--- config.mk ---
export PLATFORM = asap7
export DESIGN_NAME = mem_stage_unit_flat
export DESIGN_NICKNAME = d
export VERILOG_FILES = /design/src/rtl/mem_stage_unit_pkg.sv /design/src/rtl/mem_stage_unit_if.sv /design/src/rtl/mem_stage_unit_bus_ctrl.sv /design/src/rtl/mem_stage_unit.sv /design/src/flat_wrapper.sv
export SDC_FILE = /design/constraint.sdc
export NUM_CORES = 1
export LEC_CHECK = 0
export BUFFER_PORTS_ARGS = -buffer_cell BUFx4_ASAP7_75t_R
export CAP_MARGIN = 20
export CORE_AREA = 2.5 2.5 22.6 22.8
export CORNER = BC
export DETAILED_ROUTE_END_ITERATION = 7
export DIE_AREA = 0 0 25.1 25.3
export PLACE_DENSITY = 0.95
export SKIP_LAST_GASP = 1
export SLEW_MARGIN = 20
export SYNTH_ARGS = -nofsm -noshare
export SYNTH_HDL_FRONTEND = slang
export SYNTH_HIERARCHICAL = 1
export SYNTH_MINIMUM_KEEP_SIZE = 0
export SYNTH_SLANG_ARGS = --single-unit
export TNS_END_PERCENT = 1
--- constraint.sdc ---
# times in ps, capacitances in fF
create_clock -name clk -period 1220 [get_ports clk]
set_input_delay 244 -clock clk [delete_from_list [all_inputs] [get_ports clk]]
set_output_delay 244 -clock clk [all_outputs]
set_load 1 [all_outputs]
--- src/rtl/mem_stage_unit_pkg.sv ---
// mem_stage_unit_pkg: Y86-64 icode/stat constants, bus FSM state and access-decode helpers.
package mem_stage_unit_pkg;
  localparam int XLEN = 64;
  localparam logic [3:0] IHALT = 4'h0, INOP = 4'h1, IRRMOVQ = 4'h2, IIRMOVQ = 4'h3;
  localparam logic [3:0] IRMMOVQ = 4'h4, IMRMOVQ = 4'h5, IOPQ = 4'h6, IJXX = 4'h7;
  localparam logic [3:0] ICALL = 4'h8, IRET = 4'h9, IPUSHQ = 4'hA, IPOPQ = 4'hB;
  localparam logic [2:0] SAOK = 3'd1, SHLT = 3'd2, SADR = 3'd3, SINS = 4'd4;
  typedef enum logic {BUS_IDLE, BUS_REQ} bus_state_e;
  function automatic logic is_read(input logic [3:0] ic);
    return ic == IMRMOVQ || ic == IPOPQ || ic == IRET;
  endfunction
  function automatic logic is_write(input logic [3:0] ic);
    return ic == IRMMOVQ || ic == IPUSHQ || ic == ICALL;
  endfunction
endpackage

--- src/rtl/mem_stage_unit_if.sv ---
// mem_stage_unit_if: req/ack data-memory bus between the memory stage and data memory.
interface mem_stage_unit_if;
  import mem_stage_unit_pkg::*;
  logic            mem_req;
  logic            mem_we;
  logic [XLEN-1:0] mem_addr;
  logic [XLEN-1:0] mem_wdata;
  logic            mem_ack;
  logic [XLEN-1:0] mem_rdata;
  logic            mem_err;
  modport master(output mem_req, mem_we, mem_addr, mem_wdata, input mem_ack, mem_rdata, mem_err);
  modport slave(input mem_req, mem_we, mem_addr, mem_wdata, output mem_ack, mem_rdata, mem_err);
endinterface

--- src/rtl/mem_stage_unit_bus_ctrl.sv ---
// mem_bus_ctrl: IDLE/REQ bus FSM with timeout; owns the registered bus request signals.
module mem_bus_ctrl
  import mem_stage_unit_pkg::*;
#(
  parameter int TIMEOUT = 16
) (
  input  logic            clk,
  input  logic            rst,
  input  logic            go_i,
  input  logic            we_i,
  input  logic [XLEN-1:0] addr_i,
  input  logic [XLEN-1:0] wdata_i,
  mem_stage_unit_if.master bus,
  output logic            busy_o,
  output logic            fin_o,
  output logic            fin_adr_o,
  output logic            stall_o
);
  localparam int CW = $clog2(TIMEOUT);
  bus_state_e state_q;
  logic [CW-1:0] cnt_q;
  logic last;
  assign last      = cnt_q == CW'(TIMEOUT - 1);
  assign busy_o    = state_q == BUS_REQ;
  assign fin_o     = busy_o & (bus.mem_ack | last);
  // ack wins over a same-cycle timeout
  assign fin_adr_o = ~bus.mem_ack | bus.mem_err;
  assign stall_o   = busy_o ? ~fin_o : go_i;
  always_ff @(posedge clk or posedge rst)
    if (rst) begin
      state_q       <= BUS_IDLE;
      cnt_q         <= '0;
      bus.mem_req   <= 1'b0;
      bus.mem_we    <= 1'b0;
      bus.mem_addr  <= '0;
      bus.mem_wdata <= '0;
    end else if (busy_o) begin
      cnt_q <= fin_o ? '0 : cnt_q + CW'(1);
      if (fin_o) begin
        state_q     <= BUS_IDLE;
        bus.mem_req <= 1'b0;
      end
    end else if (go_i) begin
      state_q       <= BUS_REQ;
      cnt_q         <= '0;
      bus.mem_req   <= 1'b1;
      bus.mem_we    <= we_i;
      bus.mem_addr  <= addr_i;
      bus.mem_wdata <= wdata_i;
    end
endmodule

--- src/rtl/mem_stage_unit.sv ---
// mem_stage_unit: Y86-64 memory stage; decodes M_* access, drives the data bus, registers m_* results.
module mem_stage_unit
  import mem_stage_unit_pkg::*;
#(
  parameter longint unsigned MEM_BYTES = 65536,
  parameter int              TIMEOUT   = 16
) (
  input  logic            clk,
  input  logic            rst,
  input  logic            M_valid_i,
  input  logic [2:0]      M_stat_i,
  input  logic [3:0]      M_icode_i,
  input  logic            M_Cnd_i,
  input  logic [XLEN-1:0] M_valE_i,
  input  logic [XLEN-1:0] M_valA_i,
  input  logic [3:0]      M_dstE_i,
  input  logic [3:0]      M_dstM_i,
  input  logic            W_exc_i,
  mem_stage_unit_if.master bus,
  output logic            m_stall_o,
  output logic            m_valid_o,
  output logic [2:0]      m_stat_o,
  output logic [3:0]      m_icode_o,
  output logic            m_Cnd_o,
  output logic [XLEN-1:0] m_valE_o,
  output logic [XLEN-1:0] m_valM_o,
  output logic [3:0]      m_dstE_o,
  output logic [3:0]      m_dstM_o
);
  logic rd, wr, en, in_rng, go, busy, fin, fin_adr;
  logic [XLEN-1:0] addr;
  assign rd     = is_read(M_icode_i);
  assign wr     = is_write(M_icode_i);
  assign addr   = (M_icode_i == IPOPQ || M_icode_i == IRET) ? M_valA_i : M_valE_i;
  // 65-bit sum so addresses near 2^64 cannot wrap into range
  assign in_rng = {1'b0, addr} + 65'd8 <= 65'(MEM_BYTES);
  assign en     = M_valid_i & (rd | wr) & (M_stat_i == SAOK) & ~(wr & W_exc_i);
  assign go     = en & in_rng;
  mem_bus_ctrl #(.TIMEOUT(TIMEOUT)) u_bus (
    .clk      (clk),
    .rst      (rst),
    .go_i     (go),
    .we_i     (wr),
    .addr_i   (addr),
    .wdata_i  (M_valA_i),
    .bus      (bus),
    .busy_o   (busy),
    .fin_o    (fin),
    .fin_adr_o(fin_adr),
    .stall_o  (m_stall_o)
  );
  always_ff @(posedge clk or posedge rst)
    if (rst) begin
      m_valid_o <= 1'b0;
      m_stat_o  <= SAOK;
      m_icode_o <= '0;
      m_Cnd_o   <= 1'b0;
      m_valE_o  <= '0;
      m_valM_o  <= '0;
      m_dstE_o  <= '0;
      m_dstM_o  <= '0;
    end else if (busy) begin
      m_valid_o <= fin;
      if (fin) begin
        m_stat_o <= fin_adr ? SADR : SAOK;
        m_valM_o <= (bus.mem_ack & ~bus.mem_we) ? bus.mem_rdata : '0;
      end
    end else if (M_valid_i) begin
      m_valid_o <= ~go;
      m_stat_o  <= (en & ~in_rng) ? SADR : M_stat_i;
      m_icode_o <= M_icode_i;
      m_Cnd_o   <= M_Cnd_i;
      m_valE_o  <= M_valE_i;
      m_valM_o  <= '0;
      m_dstE_o  <= M_dstE_i;
      m_dstM_o  <= M_dstM_i;
    end else
      m_valid_o <= 1'b0;
endmodule

--- src/flat_wrapper.sv ---
// flat-port wrapper written by rule: the top's interface ports become plain ports
module mem_stage_unit_flat import mem_stage_unit_pkg::*;
#(
  parameter longint unsigned MEM_BYTES = 65536,
  parameter int              TIMEOUT   = 16
)
  (clk, rst, M_valid_i, M_stat_i, M_icode_i, M_Cnd_i, M_valE_i, M_valA_i, M_dstE_i, M_dstM_i, W_exc_i, m_stall_o, m_valid_o, m_stat_o, m_icode_o, m_Cnd_o, m_valE_o, m_valM_o, m_dstE_o, m_dstM_o, bus_mem_req, bus_mem_we, bus_mem_addr, bus_mem_wdata, bus_mem_ack, bus_mem_rdata, bus_mem_err);
  mem_stage_unit_if bus_i ();
  input  logic clk;
  input  logic rst;
  input  logic M_valid_i;
  input  logic [2:0] M_stat_i;
  input  logic [3:0] M_icode_i;
  input  logic M_Cnd_i;
  input  logic [XLEN-1:0] M_valE_i;
  input  logic [XLEN-1:0] M_valA_i;
  input  logic [3:0] M_dstE_i;
  input  logic [3:0] M_dstM_i;
  input  logic W_exc_i;
  output logic m_stall_o;
  output logic m_valid_o;
  output logic [2:0] m_stat_o;
  output logic [3:0] m_icode_o;
  output logic m_Cnd_o;
  output logic [XLEN-1:0] m_valE_o;
  output logic [XLEN-1:0] m_valM_o;
  output logic [3:0] m_dstE_o;
  output logic [3:0] m_dstM_o;
  output wire logic [$bits(bus_i.mem_req)-1:0] bus_mem_req;
  output wire logic [$bits(bus_i.mem_we)-1:0] bus_mem_we;
  output wire logic [$bits(bus_i.mem_addr)-1:0] bus_mem_addr;
  output wire logic [$bits(bus_i.mem_wdata)-1:0] bus_mem_wdata;
  input wire logic [$bits(bus_i.mem_ack)-1:0] bus_mem_ack;
  input wire logic [$bits(bus_i.mem_rdata)-1:0] bus_mem_rdata;
  input wire logic [$bits(bus_i.mem_err)-1:0] bus_mem_err;
  assign bus_mem_req = bus_i.mem_req;
  assign bus_mem_we = bus_i.mem_we;
  assign bus_mem_addr = bus_i.mem_addr;
  assign bus_mem_wdata = bus_i.mem_wdata;
  assign bus_i.mem_ack = bus_mem_ack;
  assign bus_i.mem_rdata = bus_mem_rdata;
  assign bus_i.mem_err = bus_mem_err;
  mem_stage_unit #(.MEM_BYTES(MEM_BYTES), .TIMEOUT(TIMEOUT)) u_core (.clk(clk), .rst(rst), .M_valid_i(M_valid_i), .M_stat_i(M_stat_i), .M_icode_i(M_icode_i), .M_Cnd_i(M_Cnd_i), .M_valE_i(M_valE_i), .M_valA_i(M_valA_i), .M_dstE_i(M_dstE_i), .M_dstM_i(M_dstM_i), .W_exc_i(W_exc_i), .bus(bus_i), .m_stall_o(m_stall_o), .m_valid_o(m_valid_o), .m_stat_o(m_stat_o), .m_icode_o(m_icode_o), .m_Cnd_o(m_Cnd_o), .m_valE_o(m_valE_o), .m_valM_o(m_valM_o), .m_dstE_o(m_dstE_o), .m_dstM_o(m_dstM_o));
endmodule
### Yosys cells after proc, flatten, opt, wreduce, memory -nomap -nowiden

Cells that the tools add are included.

| operators by class | value |
|---|---|
| reduce and logical (&&, ||, !) cells | 11 |
| order comparisons | 1 |
| add/subtract/negate cells | 2 |
| equal/unequal tests | 9 |
| muxes and demuxes | 22 |
| bitwise logic cells | 18 |

Operators by type and width:

| cell | count |
|---|---|
| two-way mux 64 bit | 5 |
| adder 64 x 4 -> 65 bit, second input constant | 1 |
| <= comparator 65 x 17 -> 1 bit, second input constant | 1 |
| == test 4 bit, second input constant | 5 |
| two-way mux 3 bit | 4 |
| two-way mux 4 bit | 3 |
| two-way mux 1 bit | 9 |
| AND 1 bit | 8 |
| == test 4 x 3 -> 1 bit, second input constant | 2 |
| AND reduction 2 bit | 4 |
| NOT 1 bit | 7 |
| logical OR 1 bit | 5 |
| adder 4 x 1 -> 4 bit, second input constant | 1 |
| nonzero test 2 bit | 2 |
| == test 3 x 1 -> 1 bit, second input constant | 1 |
| bitwise OR 1 bit | 3 |
| two-way mux 2 bit | 1 |
| inequality test 2 x 1 -> 1 bit, second input constant | 1 |

| storage, ports and cells | value |
|---|---|
| input port bits | 214 |
| word-level logic and storage cells | 77 |
| register bits | 280 |

### Logic depth before layout (Yosys ltp)

Gate-level depths: netlist of the first run.

| logic depth | value |
|---|---|
| depth after elaboration | 11 |
| mapped depth | 19 |
| gate-level depth less buffers | 14 |

### By module

The synthesis of the first run kept the hierarchy.

By module, submodules not included:

| module | times used | area each (sq um) | cells an instance | sequential area each (sq um) |
|---|---|---|---|---|
| mem_stage_unit | 1 | 147.448 | 1150 | 54.967 |
| mem_bus_ctrl | 1 | 86.795 | 578 | 51.176 |

### Worst setup path before layout of the first run

OpenSTA, ideal clock, no wires.

| timing path | value |
|---|---|
| kind | input -> output |
| start | input port M_icode_i[2] |
| end | output port m_stall_o |
| arrival time | 546.1 ps |
| slack | 429.9 ps |
| stages | 15 |
| required time | 976.0 ps |
| path through | BUFx4f INVx2 AND3x1 BUFx3 BUFx3 OAI21x1 AND5x1 AND5x1 XOR2x2 OR4x1 OR4x1 NOR2x1 AND3x1 INVx1 AOI21x1 |

| between the ends | value |
|---|---|
| cells in the longest elaborated chain, start to end | 9 |
| elaborated cells on any way between the ends | 22 |
| classes of those cells | add/sub: 1; order compare: 1; eq/ne: 6; mux: 2; bitwise: 7; reduce/logical: 5 |

RTL lines:

| item | line | text |
|---|---|---|
| start: declaration | flat_wrapper.sv:13 | `input logic [3:0] M_icode_i;` |
| branches (longest 7 deep; another with adder 64 x 4 -> 65 bit) | n/a |  |
| AND 1 bit (*) | mem_stage_unit.sv:38 | `assign go = en & in_rng;` |
| net u_core.go | mem_stage_unit.sv:30 | `logic rd, wr, en, in_rng, go, busy, fin, fin_adr;` |
| two-way mux 1 bit (*) | mem_stage_unit_bus_ctrl.sv:28 | `assign stall_o = busy_o ? ~fin_o : go_i;` |
| end: declaration | flat_wrapper.sv:20 | `output logic m_stall_o;` |

Mark *: on every way through the listed nets, which the timed path passes.

### Final worst setup path of the first run

Ends and elaborated chain as after synthesis.

==> impl_metrics.toml, run 1 <==
[global_routing]
globalRouteOverflowTotal = 0
grt_pass1_wl_mm = 11.2
grt_max_degree = 132
global_route.usage.total = 0.140
grt_pass1_vias = 17900

[critical_path]
rr_startpoint = "u_core/u_bus/busy_o"
critical_path_peak_fanout = 68
crit_arrival_ps = 744
critical_path.endpoint_type = "primary output"
r2r.worst_path.cells = 6
critical_path.max_stage_delay_ps = 90
ff2ff_setup_slack_ps = 862
cpMaxStageDelayCell = "OR3x2_ASAP7_75t_R"
startpoint_type = "input pin"
setup.worst_path.class = "in -> out"
critPathMostFrequentCell = "OR4x1_ASAP7_75t_R"
crit_chain = "BUFx4 > OR3x2 > AOI21x1 > OR4x1 > OR4x1 > XNOR2x2 > OR4x1 > OR4x1 > NOR2x1 > AND3x1 > INVx1 > AOI21x1 > BUFx4"
timing.critical_path.required_ps = 976
r2r-end = "u_core/m_valM_o[30]"
crit_start = "M_icode_i[2]"

[sta]
worst-slew-pin-transition_ps = 272
finalCriticalPeriod_ps = 988
setup-violations-final = 0
drv_slew = 0
rsz0062_at_grt = "no"
fmax_mhz = 1010
hold_violations = 0
timing.max_slew.rel_slack = 0.150
finalSetupTns_ps = 0
setup_ws_ps = 232
final.period_utilization = 0.810
finalClockSkew_ps = 7.75

[clock_tree]
post-cts-setup-buffers = 0
tritoncts.num_buffers = 31
worstSkewPairLatency_ps = 80
hold_buffers = 0
worst_setup_hold_path_clk_slew_ps = 13
htreeDepth = 1
clock_path_buffers = 3
clkSinkCount = 280
cts_tree = "built"
post_cts.resized_instances = 0
cts.root.buffer_cell = "BUFx4_ASAP7_75t_R"

[pwr]
p_sw_mw = 0.203
total_power_mw = 0.724
combinationalPowerShare = 0.201
p_clk_frac = 0.412
power.ir.vdd_worst_uv = 1080
p_sw_frac = 0.280
sequential_share_of_power = 0.388
leakage_nw = 191
p_int_mw = 0.521
power_dens_cells_nw_per_um2 = 2390

[floorplanning]
placeableCoreArea_um2 = 400
initial_core_util = 0.585
rows = 74
chipHeight_um = 25.3
design.die.area_um2 = 635
die_w_um = 25.1
num_io_pins = 490

[placement]
detailedPlace.worstSlack_ps = 263
numPlacedInstances = 2543
rd_place_congestion = 0.651
placement.io_buffers = 489
hpwl_mm = 6.17

[routing]
ant_nets = 0
drtIter0Drc = 736
detail_route.wl_per_cell_um = 2.99
vias = 20300
remaining_drc_errors = 0
drt_pass1_iterations = 4
routed_wl_mm = 7.79
detail_route.vias_per_cell = 7.80

[synthesis]
async_flop_share = 1.00
postSynth.topFlopCell = "DFFASRHQNx1_ASAP7_75t_R"
synth_seq_cells = 280
synth_area_um2 = 234
syn_area_per_cell_um2 = 0.136
synth-seq-area-share = 0.453
synth_warnings = 34
post_synth_num_cell_types = 42
syn_inst = 1728

[finish]
finish.cell_count_without_fillers = 2604
drive_above_1_share = 0.352
finalNetCount = 2647
area.growth.synth_to_final_pct = 29.3
final_common_cell = "BUFx4_ASAP7_75t_R"
antenna-diode-count = 0
layout_common_cells = "BUFx4_ASAP7_75t_R (492), INVx1_ASAP7_75t_R (324), DFFASRHQNx1_ASAP7_75t_R (280), TIEHIx1_ASAP7_75t_R (280), OA21x2_ASAP7_75t_R (217)"

[hold_path]
hold_start = "u_core/u_bus/bus.mem_req"
worst_hold_path.num_cells = 1
min-delay-path-class = "reg -> reg"
holdPathEnd = "u_core/u_bus/bus.mem_req"

[flow_run]
max-cap-violations = 0

[status]
outcome = "finished clean"
-- state kept, by name (all words and copies together) (netlist names), 3 cells and up --
| register | cells |
|---|---|
| u_core/u_bus/bus.mem_wdata | 64 |
| u_core/m_icode_o | 4 |
| u_core/m_dstM_o | 4 |
| u_core/m_dstE_o | 4 |
| u_core/m_valE_o | 64 |
| u_core/m_valM_o | 64 |
| u_core/u_bus/cnt_q | 4 |
| u_core/m_stat_o | 3 |
| u_core/u_bus/bus.mem_addr | 64 |
-- cell type report --
class / instances / area (µm²)
flip-flops and latches: 280 / 106
multi-input cells: 1008 / 105
fillers: 1777 / 97.5
repair buffers: 503 / 52.5
inverters: 329 / 14.5
tie cells: 280 / 12.2
clock buffers: 54 / 8.34
well taps: 148 / 4.32
clock inverters: 2 / 0.204
-- synth_stat cells, types with 15 or more instances --
library cell	n	area [µm²]
AND4x1_ASAP7_75t_R	39	3.98
AND2x2_ASAP7_75t_R	21	1.84
OR4x1_ASAP7_75t_R	35	3.57
AOI21x1_ASAP7_75t_R	37	4.32
NAND2x1_ASAP7_75t_R	175	15.3
AO21x1_ASAP7_75t_R	61	5.34
OR3x1_ASAP7_75t_R	101	8.84
OA21x2_ASAP7_75t_R	217	22.1
AND5x1_ASAP7_75t_R	19	2.22
INVx1_ASAP7_75t_R	328	14.3
OR5x1_ASAP7_75t_R	16	1.87
AO22x1_ASAP7_75t_R	75	9.84
OAI21x1_ASAP7_75t_R	25	2.92
NOR2x1_ASAP7_75t_R	15	1.31
XNOR2x2_ASAP7_75t_R	26	4.17
AND3x1_ASAP7_75t_R	79	6.91
BUFx3_ASAP7_75t_R	19	1.66
BUFx2_ASAP7_75t_R	77	5.61
DFFASRHQNx1_ASAP7_75t_R	280	106
-- per-layer routing --
| layer | part of all wire | routed length (µm) | up-vias | GRT usage |
|---|---|---|---|---|
| M1 | - | - | 6917 | - |
| M2 | 0.28 | 2220 | 10500 | 0.279 |
| M3 | 0.44 | 3420 | 2389 | 0.260 |
| M4 | 0.20 | 1530 | 442 | 0.0919 |
| M5 | 0.077 | 602 | 10 | 0.0606 |
| M6 | 0.00026 | 2 | 6 | 0.000470 |
| M7 | 0.0027 | 21 | - | 0.00352 |
-- logic make-up (layout without fill, tap and decap cells) --
logic type             Yosys count  in the layout  share of synthesized area
AO/OA/AOI/OAI                  454            454                      0.216
XOR/XNOR                        35             35                     0.0240
buffers and inverters          438            888                      0.100
flip-flops                     280            280                      0.453
other                            2            280                   0.000373
AND/OR/NAND/NOR                519            519                      0.206
-- power by group through the flow --
stage               sequential [mW]  combinational [mW]  clock, mW
floorplan                     0.290              0.0823          0
global placement              0.287               0.140          0
detailed placement            0.287               0.142          0
CTS                           0.281               0.142      0.298
global route                  0.281               0.150      0.308
finish                        0.281               0.145      0.298
-- through the flow --
stage	hold slack [ps]	util	instance area [µm²]
global route	40.9	0.757	303
floorplan	37.0	-	246
global placement	38.5	0.730	292
CTS	39.5	0.753	302
finish	39.7	0.757	303
detailed placement	39.3	0.732	293
-- worst max-delay path by stage --
stage                      endpoint  slack (ps)  cells past startpoint
final                     m_stall_o         232                     13
after global routing      m_stall_o         230                     13
after CTS                 m_stall_o         263                     14
after detailed placement  m_stall_o         263                     14
after global placement    m_stall_o         270                     13
after floorplan           m_stall_o         430                     15
-- critical path, delay by kind of cell --
kind | cells | cell delay (ps)
AO/OA/AOI/OAI | 2 | 77
buffers and inverters | 3 | 85
XOR/XNOR | 1 | 19
AND/OR/NAND/NOR | 7 | 252
Power figures use the tool's default switching activity.
==> run 2: changes to the inputs <==
CORE_AREA = 2.5 2.5 23.3 23.5   (was 2.5 2.5 22.6 22.8)
DIE_AREA = 0 0 25.8 26   (was 0 0 25.1 25.3)
PLACE_DENSITY = 0.94   (was 0.95)
clock period = 1010 ps   (was 1220 ps; I/O delays follow)
==> run 2 against run 1 <==
Effect of this change:
- core utilization down 5.1 points
- clock skew fell by 2.1 ps
- first-iteration DRC count down 32%
- routed wire length grew 0.94%
- count of clock-buffer cells in the layout up 3
- clock power grew 37%
- largest power group unchanged
==> impl_metrics.toml, run 2 (synthesis results as in run 1) <==
[routing]
drtIter0Drc = 498
detail_route.vias_per_cell = 7.73
drt_pass1_iterations = 6
ant_nets = 0
remaining_drc_errors = 0
detail_route.wl_per_cell_um = 3.00
vias = 20300
routed_wl_mm = 7.86

[finish]
final_common_cell = "BUFx4_ASAP7_75t_R"
finalNetCount = 2653
antenna-diode-count = 0
area.growth.synth_to_final_pct = 29.9
layout_common_cells = "BUFx4_ASAP7_75t_R (494), INVx1_ASAP7_75t_R (324), DFFASRHQNx1_ASAP7_75t_R (280), TIEHIx1_ASAP7_75t_R (280), OA21x2_ASAP7_75t_R (217)"
drive_above_1_share = 0.355

[global_routing]
globalRouteOverflowTotal = 0
grt_pass1_vias = 18000
grt_pass1_wl_mm = 11.3
grt_max_degree = 81
global_route.usage.total = 0.134

[floorplanning]
die_w_um = 25.8
rows = 77
num_io_pins = 490
placeableCoreArea_um2 = 431
design.die.area_um2 = 671
chipHeight_um = 26
initial_core_util = 0.543

[status]
outcome = "finished clean"

[critical_path]
ff2ff_setup_slack_ps = 512
setup.worst_path.class = "in -> out"
cpMaxStageDelayCell = "INVx2_ASAP7_75t_R"
timing.critical_path.required_ps = 808
startpoint_type = "input pin"
crit_chain = "BUFx4 > INVx2 > AND3x1 > AO21x1 > AND5x1 > AND5x1 > XNOR2x2 > OR4x1 > OR4x1 > NOR2x1 > AND3x1 > INVx1 > AOI21x1 > BUFx4"
critical_path_peak_fanout = 54
timing.critical_path.buf_inv = 4
critical_path.max_stage_delay_ps = 81
r2r.worst_path.cells = 9
r2r-end = "u_core/m_stat_o[1]"
rr_startpoint = "u_core/u_bus/busy_o"
critical_path.endpoint_type = "primary output"
crit_arrival_ps = 690
critical-path-top-delay-family = "simple AND/OR/NAND/NOR gates"

[sta]
hold_violations = 0
final.period_utilization = 0.884
drv_slew = 0
fmax_mhz = 1120
timing.max_slew.rel_slack = 0.181
setup_ws_ps = 118
rsz0062_at_grt = "no"
setup-violations-final = 0
worst-slew-pin-transition_ps = 262
finalSetupTns_ps = 0
finalClockSkew_ps = 5.65
finalCriticalPeriod_ps = 892

[pwr]
combinationalPowerShare = 0.190
p_sw_mw = 0.253
p_int_mw = 0.668
sequential_share_of_power = 0.368
p_sw_frac = 0.275
power_dens_cells_nw_per_um2 = 3030
power.ir.vdd_worst_uv = 1540
p_clk_frac = 0.442
leakage_nw = 191

[placement]
hpwl_mm = 6.28
rd_place_congestion = 0.650
placement.io_buffers = 489
detailedPlace.worstSlack_ps = 126

[clock_tree]
clkSinkCount = 280
tritoncts.num_buffers = 34
hold_buffers = 0
cts_tree = "built"
cts.root.buffer_cell = "BUFx4_ASAP7_75t_R"
post_cts.resized_instances = 0
post-cts-setup-buffers = 0
clock_path_buffers = 3
htreeDepth = 2
worstSkewPairLatency_ps = 74
worst_setup_hold_path_clk_slew_ps = 12

[hold_path]
hold_start = "u_core/u_bus/bus.mem_req"
worst_hold_path.num_cells = 1
holdPathEnd = "u_core/u_bus/bus.mem_req"
min-delay-path-class = "reg -> reg"

[flow_run]
max-cap-violations = 0
==> run 2: changes by cell type in the layout (fill, tap and decap cells not counted) <==
cell	delta
INVx3_ASAP7_75t_R	+3
BUFx4_ASAP7_75t_R	+2
BUFx16f_ASAP7_75t_R	-4
BUFx3_ASAP7_75t_R	+4
BUFx2_ASAP7_75t_R	-6
BUFx8_ASAP7_75t_R	+2
BUFx12_ASAP7_75t_R	+8
==> run 2: worst max-delay path by stage <==
stage | end | from | cells after the start
floorplan | m_stall_o | M_icode_i[2] | 15
global placement | m_stall_o | M_icode_i[2] | 14
detailed placement | m_stall_o | M_icode_i[2] | 14
CTS | m_stall_o | M_icode_i[2] | 14
global route | m_stall_o | M_icode_i[2] | 14
finish | m_stall_o | M_icode_i[2] | 14
==> run 2: area by class of cell <==
type,instances,area [µm²]
fillers,2014,127
flip-flops and latches,280,106
multi-input cells,1008,105
repair buffers,506,52.3
inverters,329,14.5
tie cells,280,12.2
clock buffers,57,9.62
well taps,154,4.49
clock inverters,5,0.423
==> run 2: power groups by stage <==
stage               Clock (mW)  Sequential [mW]  Combinational [mW]
global placement             0            0.347               0.169
detailed placement           0            0.347               0.171
CTS                      0.408            0.340               0.172
global route             0.422            0.340               0.181
floorplan                    0            0.351              0.0993
finish                   0.407            0.340               0.175
==> run 2: through the flow <==
stage / utilization / total power, mW / cell area [µm²] / std cells / hold slack, ps
2_1_floorplan: - / 0.450 / 246 / 2006 / 37.0
3_3_place_gp: 0.680 / 0.516 / 293 / 2552 / 38.9
3_5_place_dp: 0.681 / 0.518 / 294 / 2555 / 39.5
4_1_cts: 0.705 / 0.920 / 304 / 2617 / 39.7
5_1_grt: 0.706 / 0.943 / 304 / 2619 / 40.9
6_report: 0.706 / 0.922 / 304 / 2619 / 39.4
==> run 2: metal layers <==
| metal | part of all wire | GRT usage | vias up | wire, µm |
|---|---|---|---|---|
| M7 | 0.0014 | 0.00175 | - | 11 |
| M6 | 0.0011 | 0 | 2 | 9 |
| M5 | 0.086 | 0.0656 | 8 | 673 |
| M4 | 0.19 | 0.0794 | 434 | 1480 |
| M3 | 0.43 | 0.246 | 2328 | 3390 |
| M2 | 0.29 | 0.275 | 10600 | 2300 |
| M1 | - | - | 6932 | - |
==> run 3: changes to the inputs <==
clock period = 1020 ps   (was 1010 ps; I/O delays follow)
==> run 3 against run 2 <==
Effect of this change:
- cell count hardly changed
- worst setup slack better by 0.62 ps
- sequential power hardly changed
- hold slack better by 1.9 ps
- core utilization shrank 0.37 points
- first-iteration DRC count up 7.6%
==> impl_metrics.toml, run 3 (synthesis results as in run 1) <==
[status]
outcome = "finished clean"

[sta]
fmax_mhz = 1110
worst-slew-pin-transition_ps = 216
hold_violations = 0
drv_slew = 0
final.period_utilization = 0.884
finalClockSkew_ps = 4.65
worst_hold_margin_ps = 41.4
finalSetupTns_ps = 0
rsz0062_at_grt = "no"
timing.max_slew.rel_slack = 0.324
finalCriticalPeriod_ps = 902
setup-violations-final = 0
setup_ws_ps = 118

[finish]
postLayoutCoreUtil = 0.702
drive_above_1_share = 0.354
finalNetCount = 2653
area.growth.synth_to_final_pct = 29.2
final_common_cell = "BUFx4_ASAP7_75t_R"
antenna-diode-count = 0
layout_common_cells = "BUFx4_ASAP7_75t_R (494), INVx1_ASAP7_75t_R (324), DFFASRHQNx1_ASAP7_75t_R (280), TIEHIx1_ASAP7_75t_R (280), OA21x2_ASAP7_75t_R (217)"
fillCellCount = 2023
finish.instance_area_um2 = 303
multiInputGateArea_um2 = 105
finish.cell_count_without_fillers = 2617
register_area_um2 = 106

[pwr]
leakage_nw = 190
sequential_share_of_power = 0.389
power.ir.vdd_worst_uv = 1230
p_clk_frac = 0.411
power_dens_cells_nw_per_um2 = 2860
total_power_mw = 0.865
p_sw_frac = 0.285
combinationalPowerShare = 0.200
p_sw_mw = 0.247
p_int_mw = 0.618

[critical_path]
timing.critical_path.buf_inv = 4
rr_startpoint = "u_core/u_bus/busy_o"
crit_arrival_ps = 698
timing.critical_path.required_ps = 816
critical_path.max_stage_delay_ps = 76
ff2ff_setup_slack_ps = 551
r2r.worst_path.cells = 8
critical_path_peak_fanout = 54
crit_chain = "BUFx4 > INVx2 > AND3x1 > OAI21x1 > AND4x1 > AND5x1 > XNOR2x2 > OR4x1 > OR4x1 > NOR2x1 > AND3x1 > INVx1 > AOI21x1 > BUFx4"
r2r-end = "u_core/m_valM_o[48]"
critical_path.endpoint_type = "primary output"
setup.worst_path.class = "in -> out"
startpoint_type = "input pin"
critical-path-top-delay-family = "simple AND/OR/NAND/NOR gates"
cpMaxStageDelayCell = "INVx2_ASAP7_75t_R"

[clock_tree]
hold_buffers = 0
cts.root.buffer_cell = "BUFx4_ASAP7_75t_R"
post-cts-setup-buffers = 0
worst_setup_hold_path_clk_slew_ps = 12
worstSkewPairLatency_ps = 73
post_cts.resized_instances = 0
cts_tree = "built"
clkSinkCount = 280
tritoncts.num_buffers = 34
htreeDepth = 2
clock_path_buffers = 3

[flow_run]
max-cap-violations = 0

[hold_path]
holdPathEnd = "u_core/m_stat_o[0]"
worst_hold_path.num_cells = 1
min-delay-path-class = "reg -> reg"
hold_start = "u_core/m_stat_o[0]"

[floorplanning]
design.die.area_um2 = 671
initial_core_util = 0.543
die_w_um = 25.8
chipHeight_um = 26
rows = 77
placeableCoreArea_um2 = 431
num_io_pins = 490

[routing]
drt_pass1_iterations = 4
remaining_drc_errors = 0
detail_route.wl_per_cell_um = 2.98
drtIter0Drc = 536
detail_route.vias_per_cell = 7.74
routed_wl_mm = 7.81
vias = 20300
ant_nets = 0

[global_routing]
grt_pass1_vias = 18000
grt_use_m3 = 0.240
m2_grt_util = 0.271
grt_pass1_wl_mm = 11.2
top_usage_layer = "M2"
gr-usage-m4 = 0.0820
global_route.usage.total = 0.133
globalRouteOverflowTotal = 0
grt_max_degree = 81

[placement]
rd_place_congestion = 0.652
detailedPlace.worstSlack_ps = 130
placement.io_buffers = 489
placement_stage_cell_area_um2 = 294
hpwl_mm = 6.30
numPlacedInstances = 2557
## run 3: area by class of cell
type,count,share of cell area
flip-flops and latches,280,0.351
multi-input cells,1008,0.345
repair buffers,506,0.172
inverters,329,0.0479
tie cells,280,0.0405
clock buffers,55,0.0271
well taps,154,0.0148
clock inverters,5,0.00120
## run 3: layer usage
layer	vias up	wire (µm)	part of all wire
M7	-	11	0.0014
M6	2	9	0.0012
M5	12	712	0.091
M4	447	1500	0.19
M3	2324	3320	0.43
M2	10500	2250	0.29
M1	6930	-	-
## run 3: how the worst max path moves through the flow
stage | start | cells past startpoint | endpoint | slack (ps)
finish | M_icode_i[2] | 14 | m_stall_o | 118
global route | M_icode_i[2] | 14 | m_stall_o | 110
detailed placement | M_icode_i[2] | 14 | m_stall_o | 130
global placement | M_icode_i[2] | 14 | m_stall_o | 136
CTS | M_icode_i[2] | 14 | m_stall_o | 128
floorplan | M_icode_i[2] | 15 | m_stall_o | 310
## run 3: power by group through the flow
stage	combinational [mW]	clock, mW	sequential [mW]
2_1_floorplan	0.0984	0	0.347
5_1_grt	0.179	0.369	0.337
3_5_place_dp	0.170	0	0.343
3_3_place_gp	0.167	0	0.343
4_1_cts	0.170	0.356	0.336
6_report	0.173	0.355	0.337
## run 3: worst register-to-register path: cells and delay by family (launching register included)
kind | cells | stage delay [ps]
AOI/OAI and AO/OA | 2 | 131
buffers and inverters | 5 | 230
DFF | 1 | 69
and+or+nand+nor | 1 | 26
